--- src/rtl/imem_loader_arb.sv ---
// Instruction-memory loader: assembles bytes into words, writes them to IMEM and stalls the core meanwhile.
// Define IMEM_LOADER_CHECKSUM_EN to build the running word-sum on the checksum port.
module imem_loader_arb #(
  parameter int INS_ADDRESS = 9,
  parameter int INS_W       = 32
) (
  input  logic                   clk,
  input  logic                   reset,
  input  logic                   start,
  input  logic [INS_ADDRESS-2:0] load_len,
  input  logic                   byte_valid,
  input  logic [7:0]             byte_data,
  output logic                   byte_ready,
  input  logic [INS_ADDRESS-1:0] core_pc,
  output logic [INS_W-1:0]       core_inst,
  output logic                   core_hold,
  output logic [INS_ADDRESS-1:0] mem_ra,
  input  logic [INS_W-1:0]       mem_rd,
  output logic                   mem_we,
  output logic [INS_ADDRESS-1:0] mem_wa,
  output logic [INS_W-1:0]       mem_wd,
  output logic                   busy,
  output logic                   done,
  output logic [31:0]            checksum
);

  localparam int IDX_W = INS_ADDRESS - 2;
  localparam int LEN_W = INS_ADDRESS - 1;
  localparam logic [LEN_W-1:0] MAX_WORDS = LEN_W'(2 ** IDX_W);

  typedef enum logic [1:0] {
    IDLE  = 2'd0,
    LOAD  = 2'd1,
    WRITE = 2'd2,
    DONE  = 2'd3
  } state_t;

  state_t             r_state;
  state_t             w_next;
  logic [LEN_W-1:0]   r_len;
  logic [1:0]         r_byte_cnt;
  logic [IDX_W-1:0]   r_word_idx;
  logic [23:0]        r_asm;
  logic [INS_ADDRESS-1:0] r_wa;
  logic [INS_W-1:0]   r_wd;

  logic               w_start_ok;
  logic               w_accept;
  logic               w_last_word;
  logic [LEN_W-1:0]   w_len_clamped;

  assign w_start_ok    = start && (r_state == IDLE || r_state == DONE);
  assign w_accept      = byte_valid && byte_ready;
  assign w_last_word   = (LEN_W'(r_word_idx) + LEN_W'(1)) == r_len;
  assign w_len_clamped = (load_len > MAX_WORDS) ? MAX_WORDS : load_len;

  always_ff @(posedge clk or posedge reset) begin
    if (reset) r_state <= IDLE;
    else       r_state <= w_next;
  end

  always_comb begin
    w_next = r_state;
    case (r_state)
      IDLE, DONE: if (start) w_next = (load_len == '0) ? DONE : LOAD;
      LOAD:       if (byte_valid && r_byte_cnt == 2'd3) w_next = WRITE;
      WRITE:      w_next = w_last_word ? DONE : LOAD;
      default:    w_next = IDLE;
    endcase
  end

  always_comb begin
    byte_ready = (r_state == LOAD);
    mem_we     = (r_state == WRITE);
    busy       = (r_state == LOAD) || (r_state == WRITE);
    done       = (r_state == DONE);
  end

  // Bytes shift in from the top so the first byte ends up in bits 7:0 of the word.
  always_ff @(posedge clk or posedge reset) begin
    if (reset) begin
      r_len      <= '0;
      r_byte_cnt <= '0;
      r_word_idx <= '0;
      r_asm      <= '0;
      r_wa       <= '0;
      r_wd       <= '0;
    end else begin
      if (w_start_ok) begin
        r_len      <= w_len_clamped;
        r_byte_cnt <= '0;
        r_word_idx <= '0;
        r_asm      <= '0;
      end
      if (w_accept) begin
        r_byte_cnt <= r_byte_cnt + 2'd1;
        r_asm      <= {byte_data, r_asm[23:8]};
        if (r_byte_cnt == 2'd3) begin
          r_wa <= {r_word_idx, 2'b00};
          r_wd <= INS_W'({byte_data, r_asm});
        end
      end
      if (r_state == WRITE) r_word_idx <= r_word_idx + IDX_W'(1);
    end
  end

  assign mem_wa    = r_wa;
  assign mem_wd    = r_wd;
  assign mem_ra    = core_pc;
  assign core_hold = busy;
  assign core_inst = core_hold ? INS_W'(32'h0000_0013) : mem_rd;

`ifdef IMEM_LOADER_CHECKSUM_EN
  logic [31:0] r_sum;

  always_ff @(posedge clk or posedge reset) begin
    if (reset)              r_sum <= '0;
    else if (w_start_ok)    r_sum <= '0;
    else if (r_state == WRITE) r_sum <= r_sum + 32'(r_wd);
  end

  assign checksum = r_sum;
`else
  assign checksum = '0;
`endif

endmodule

--- config.mk ---
export PLATFORM = asap7
export DESIGN_NAME = imem_loader_arb
export DESIGN_NICKNAME = d
export VERILOG_FILES = /design/src/rtl/imem_loader_arb.sv
export SDC_FILE = /design/constraint.sdc
export NUM_CORES = 1
export LEC_CHECK = 0
export BUFFER_PORTS_ARGS = -buffer_cell BUFx2_ASAP7_75t_R
export CAP_MARGIN = 20
export CORE_ASPECT_RATIO = 2
export CORE_UTILIZATION = 40
export CORNER = WC
export DETAILED_ROUTE_END_ITERATION = 8
export PLACE_DENSITY = 0.67
export SLEW_MARGIN = 25
export SYNTH_ARGS = -nofsm -noshare
export SYNTH_HDL_FRONTEND = slang
export SYNTH_SLANG_ARGS = --single-unit
--- constraint.sdc ---
# times in ps, capacitances in fF
create_clock -name clk -period 700 [get_ports clk]
set_input_delay 35 -clock clk [delete_from_list [all_inputs] [get_ports clk]]
set_output_delay 35 -clock clk [all_outputs]
set_load 3 [all_outputs]
==> summary by stage <==
Status
The run finished with clean final reports.

Floorplanning
In this run the core area contains 65 standard-cell rows. From left edge to right edge, the die measures 10.9 um. The die covers 216 um2.

The placeable core area is 155 um2. 180 I/O pins were placed. The initial utilization of the core area, before any placement, comes to 40.8%. The die is 19.8 um tall.

Finish
The area growth from synthesis to layout is 27.2%. The number of antenna diodes in the final layout is 0. Leaving out fill and tap cells, the most frequent cell in the layout is BUFx2_ASAP7_75t_R. The finished layout cell area is 80.6 um2.

Leaving out fill and tap cells, the most frequent cells in the layout are BUFx2_ASAP7_75t_R (157), DFFASRHQNx1_ASAP7_75t_R (82), TIEHIx1_ASAP7_75t_R (82), INVx1_ASAP7_75t_R (60), OA21x2_ASAP7_75t_R (51). After the flow finishes, the layout carries non-filler instances totaling 804. After the last flow step, the layout net total stands at 730. The share of final-layout standard cells stronger than drive strength 1 is 42.6%.

Detailed routing
In this run the remaining antenna-violating nets after routing total 0. In the detailed route, the total length drawn on M4 is 112 um. Wire segments on M3 add up to 755 um in the final route. The final route contains 4556 vias. The detailed router finished its first iteration with 128 violations.

The average vias per placed instance is 5.67. The final routed wirelength across all metal layers is 1.37 mm. The post-detailed-route DRC marker count is 0.

The iteration count of the initial detailed-routing pass is 4. In the final routing, the length of wire on M2 measures 400 um. After detailed routing, the average wire length per cell comes to 1.71 um.

Hold path
The worst hold path was traced through 3 stages. The endpoint of the worst hold path is r_asm[16]$_DFFE_PP0P_. The classification of the worst-slack hold path is in -> reg. The worst hold path begins at byte_data[0].

Yosys
The cell area that synthesis handed to floorplanning was 63.4 um2. Averaged over all synthesized cells, the footprint is 0.139 um2. For this run, the number of Yosys warnings is 1. The top cell type by total area after synthesis is DFFASRHQNx1_ASAP7_75t_R. The synthesized design contains 82 register bits.

The cell count after synthesis came out at 455. The post-synthesis cell type count is 29. The top cell type by area accounts for 49.0% of the synthesized area. The share of synthesized area occupied by flip-flops and latches is 49.0%. In the post-synthesis netlist, the biggest area contributors are DFFASRHQNx1_ASAP7_75t_R (49%), OA21x2_ASAP7_75t_R (8.2%), BUFx2_ASAP7_75t_R (6.8%), OAI21x1_ASAP7_75t_R (6.6%), NAND2x1_ASAP7_75t_R (5.0%).

Clock network
The buffers inserted during post-CTS setup optimization is 0. The total CTS buffers is 9. The clock latency reported for the late side of the worst-skew pair is 93 ps. The tree built by TritonCTS fans out to 82 sinks. The number of H-tree levels is 3. No sink is reached through more buffers than the 2 on the longest clock path. After clock tree synthesis, the clock-pin slew on the worst setup and hold paths is 37 ps.

The clock tree from TritonCTS is done. The clock tree root driver cell is BUFx4_ASAP7_75t_R.

Placed design
The weighted congestion reported at the end of routability-driven placement is 0.573. After detailed placement, the total cell area comes to 76.4 um2. The detailed-placement wirelength estimate is 1.09 mm.

Including well taps, the total number of placed cells is 761. The count of buffers inserted at the top-level ports is 127. Timing analysis after detailed placement gives a worst setup slack of 178 ps.

Timing
At the pin with the least slew margin, the transition time is 209 ps. The final critical delay including setup and external delays is 525 ps. The remaining max-slew budget at the tightest pin is 34.6%. The worst path meets setup with 175 ps of slack.

The number of max-slew violations in the final report is 0. The maximum clock skew at final layout is 6.21 ps. Setup repair after global routing left no endpoint under its margin.

Setup violations remaining at the end of the flow were counted as 0. The final hold violation count is 0. The setup TNS is 0 ps.

The smallest hold slack is 3.11 ps. The final cycle utilization of the critical path is 75.0%. The timing-limited maximum frequency is 1900 MHz.

Worst setup path
The endpoint identified for the worst register-to-register timing path is r_len[0]$_DFFE_PP0P_. The data required time of the worst path is 766 ps. The number of buffers and inverters on the critical path is 0.

Measured in cells, the most critical reg-to-reg path has a length of 4. The largest stage delay on the critical path is 146 ps. The critical path capture point type is a flop. The category of cells accounting for the largest share of critical-path delay is simple AND/OR/NAND/NOR gates. At the worst endpoint, the arrival time is 591 ps. The kind of critical path is reg -> reg. The kind of launch point of the worst setup path is a flop. The critical path goes through XNOR2x2 > AND2x2 > AND3x1 > AO21x1.

The register-to-register setup slack is 175 ps. The beginning of the worst register-to-register path is r_state[0]$_DFFE_PP0P_. The standard cell with the maximum stage delay on the critical path is DFFASRHQNx1_ASAP7_75t_R. The largest fanout on the critical path is 33.

Power
For this design the static power due to leakage is 759 nW. The fraction of power spent switching nets is 39.8%. The cell-internal power is 0.000360 W. Per report_power, the clock group accounts for 11.7% of the total.

Summed over all nets, the switching power comes to 0.000239 W. In this run the power density over the cells is 7440 nW/um2. Sequential cells burn 36.9% of the power.

The peak supply drop is 2080 uV. The combinational cell fraction of total power is 51.4%.

Global route
Entering global routing, the biggest net connects 66 pins. The final global-route overflow total is 0. Global routing used 7.81% of the available tracks. The via count of the first global-routing pass is 4442. The first global-routing pass estimated 2.15 mm of wire.

Flow run
The number of max-cap violations is 0.
[tightest hold or removal path: stages]
cell	delay (ps)
BUFx2_ASAP7_75t_R	23
BUFx2_ASAP7_75t_R	30
OA21x2_ASAP7_75t_R	36
[cells by family (layout without fill, tap and decap cells)]
family / Yosys count / after routing / synth area share (%)
buf+inv: 133 / 238 / 13.0
fa+ha+maj: 1 / 1 / 0.207
other cells: 2 / 116 / 0.138
flops: 82 / 82 / 49.0
simple gates: 123 / 123 / 17.3
compound gates: 101 / 101 / 17.0
xor+xnor: 13 / 13 / 3.33
[power by group through the flow]
stage,logic (W),registers [W],clock network (W)
final,0.000308,0.000222,0.0000703
after global routing,0.000323,0.000225,0.0000738
after floorplan,0.000250,0.000214,0
after global placement,0.000303,0.000224,0
after detailed placement,0.000306,0.000225,0
after CTS,0.000309,0.000222,0.0000709
[stage by stage]
step | utilization (%) | power [W]
4_1_cts | 51.2 | 0.000602
3_5_place_dp | 49.2 | 0.000532
3_3_place_gp | 49.2 | 0.000528
6_report | 51.9 | 0.000600
2_1_floorplan | - | 0.000464
5_1_grt | 51.9 | 0.000622
[final cells by class]
cell class / count / area [um2]
tap: 130 / 3.79
fill: 827 / 74.8
tie: 116 / 5.07
clock inverter: 3 / 0.233
multi-input combinational: 238 / 24.0
inverter: 62 / 2.77
clock buffer: 13 / 1.57
timing repair buffer: 160 / 12.1
sequential: 82 / 31.1
[layer usage]
metal,track usage (%),up-vias,share of wire [%]
M7,0,-,0
M6,0.118,0,0.073
M5,3.63,6,7.6
M4,2.77,140,8.2
M3,17.7,308,55
M2,13.7,2395,29
M1,-,1707,-
[timing repair]
action / 4_1_cts / 5_1_grt
gates resized for setup: 0 / 0
hold endpoints to repair: 53 / 24
hold buffers: 19 / 6
setup endpoints to repair: 0 / 0
[registers in the layout, summed over array words and instances (netlist names)]
signal	cells
r_len	8
r_word_idx	7
r_asm	24
mem_wa	7
r_byte_cnt	2
mem_wd	32
r_state	2
[worst max path at each step]
| stage | from | end | slack [ps] | depth (start not counted) |
|---|---|---|---|---|
| floorplan | reset | mem_wa[2]$_DFFE_PP0P_ | 286 | 1 |
| global placement | r_state[0]$_DFFE_PP0P_ | r_len[0]$_DFFE_PP0P_ | 189 | 4 |
| detailed placement | r_state[0]$_DFFE_PP0P_ | r_len[0]$_DFFE_PP0P_ | 178 | 4 |
| CTS | r_state[0]$_DFFE_PP0P_ | r_len[0]$_DFFE_PP0P_ | 174 | 4 |
| global route | r_state[0]$_DFFE_PP0P_ | r_len[0]$_DFFE_PP0P_ | 154 | 4 |
| finish | r_state[0]$_DFFE_PP0P_ | r_len[0]$_DFFE_PP0P_ | 175 | 4 |
[synthesized netlist by cell type]
cell type,instances
XOR2x2_ASAP7_75t_R,2
XNOR2x1_ASAP7_75t_R,2
DFFASRHQNx1_ASAP7_75t_R,82
OR3x1_ASAP7_75t_R,28
BUFx3_ASAP7_75t_R,9
AO21x1_ASAP7_75t_R,9
NAND2x1_ASAP7_75t_R,36
OR5x1_ASAP7_75t_R,1
INVx2_ASAP7_75t_R,1
AND5x1_ASAP7_75t_R,2
TIEHIx1_ASAP7_75t_R,1
AO32x1_ASAP7_75t_R,4
INVx1_ASAP7_75t_R,61
OR4x1_ASAP7_75t_R,1
AND3x1_ASAP7_75t_R,6
XNOR2x2_ASAP7_75t_R,9
OR2x2_ASAP7_75t_R,9
OR4x2_ASAP7_75t_R,1
AND2x2_ASAP7_75t_R,34
MAJx2_ASAP7_75t_R,1
OA21x2_ASAP7_75t_R,51
TIELOx1_ASAP7_75t_R,1
OAI21x1_ASAP7_75t_R,36
BUFx6f_ASAP7_75t_R,3
AO21x2_ASAP7_75t_R,1
OR5x2_ASAP7_75t_R,1
NOR2x1_ASAP7_75t_R,1
BUFx2_ASAP7_75t_R,59
AND4x1_ASAP7_75t_R,3
Note: power is estimated with default switching activity, not from simulation.
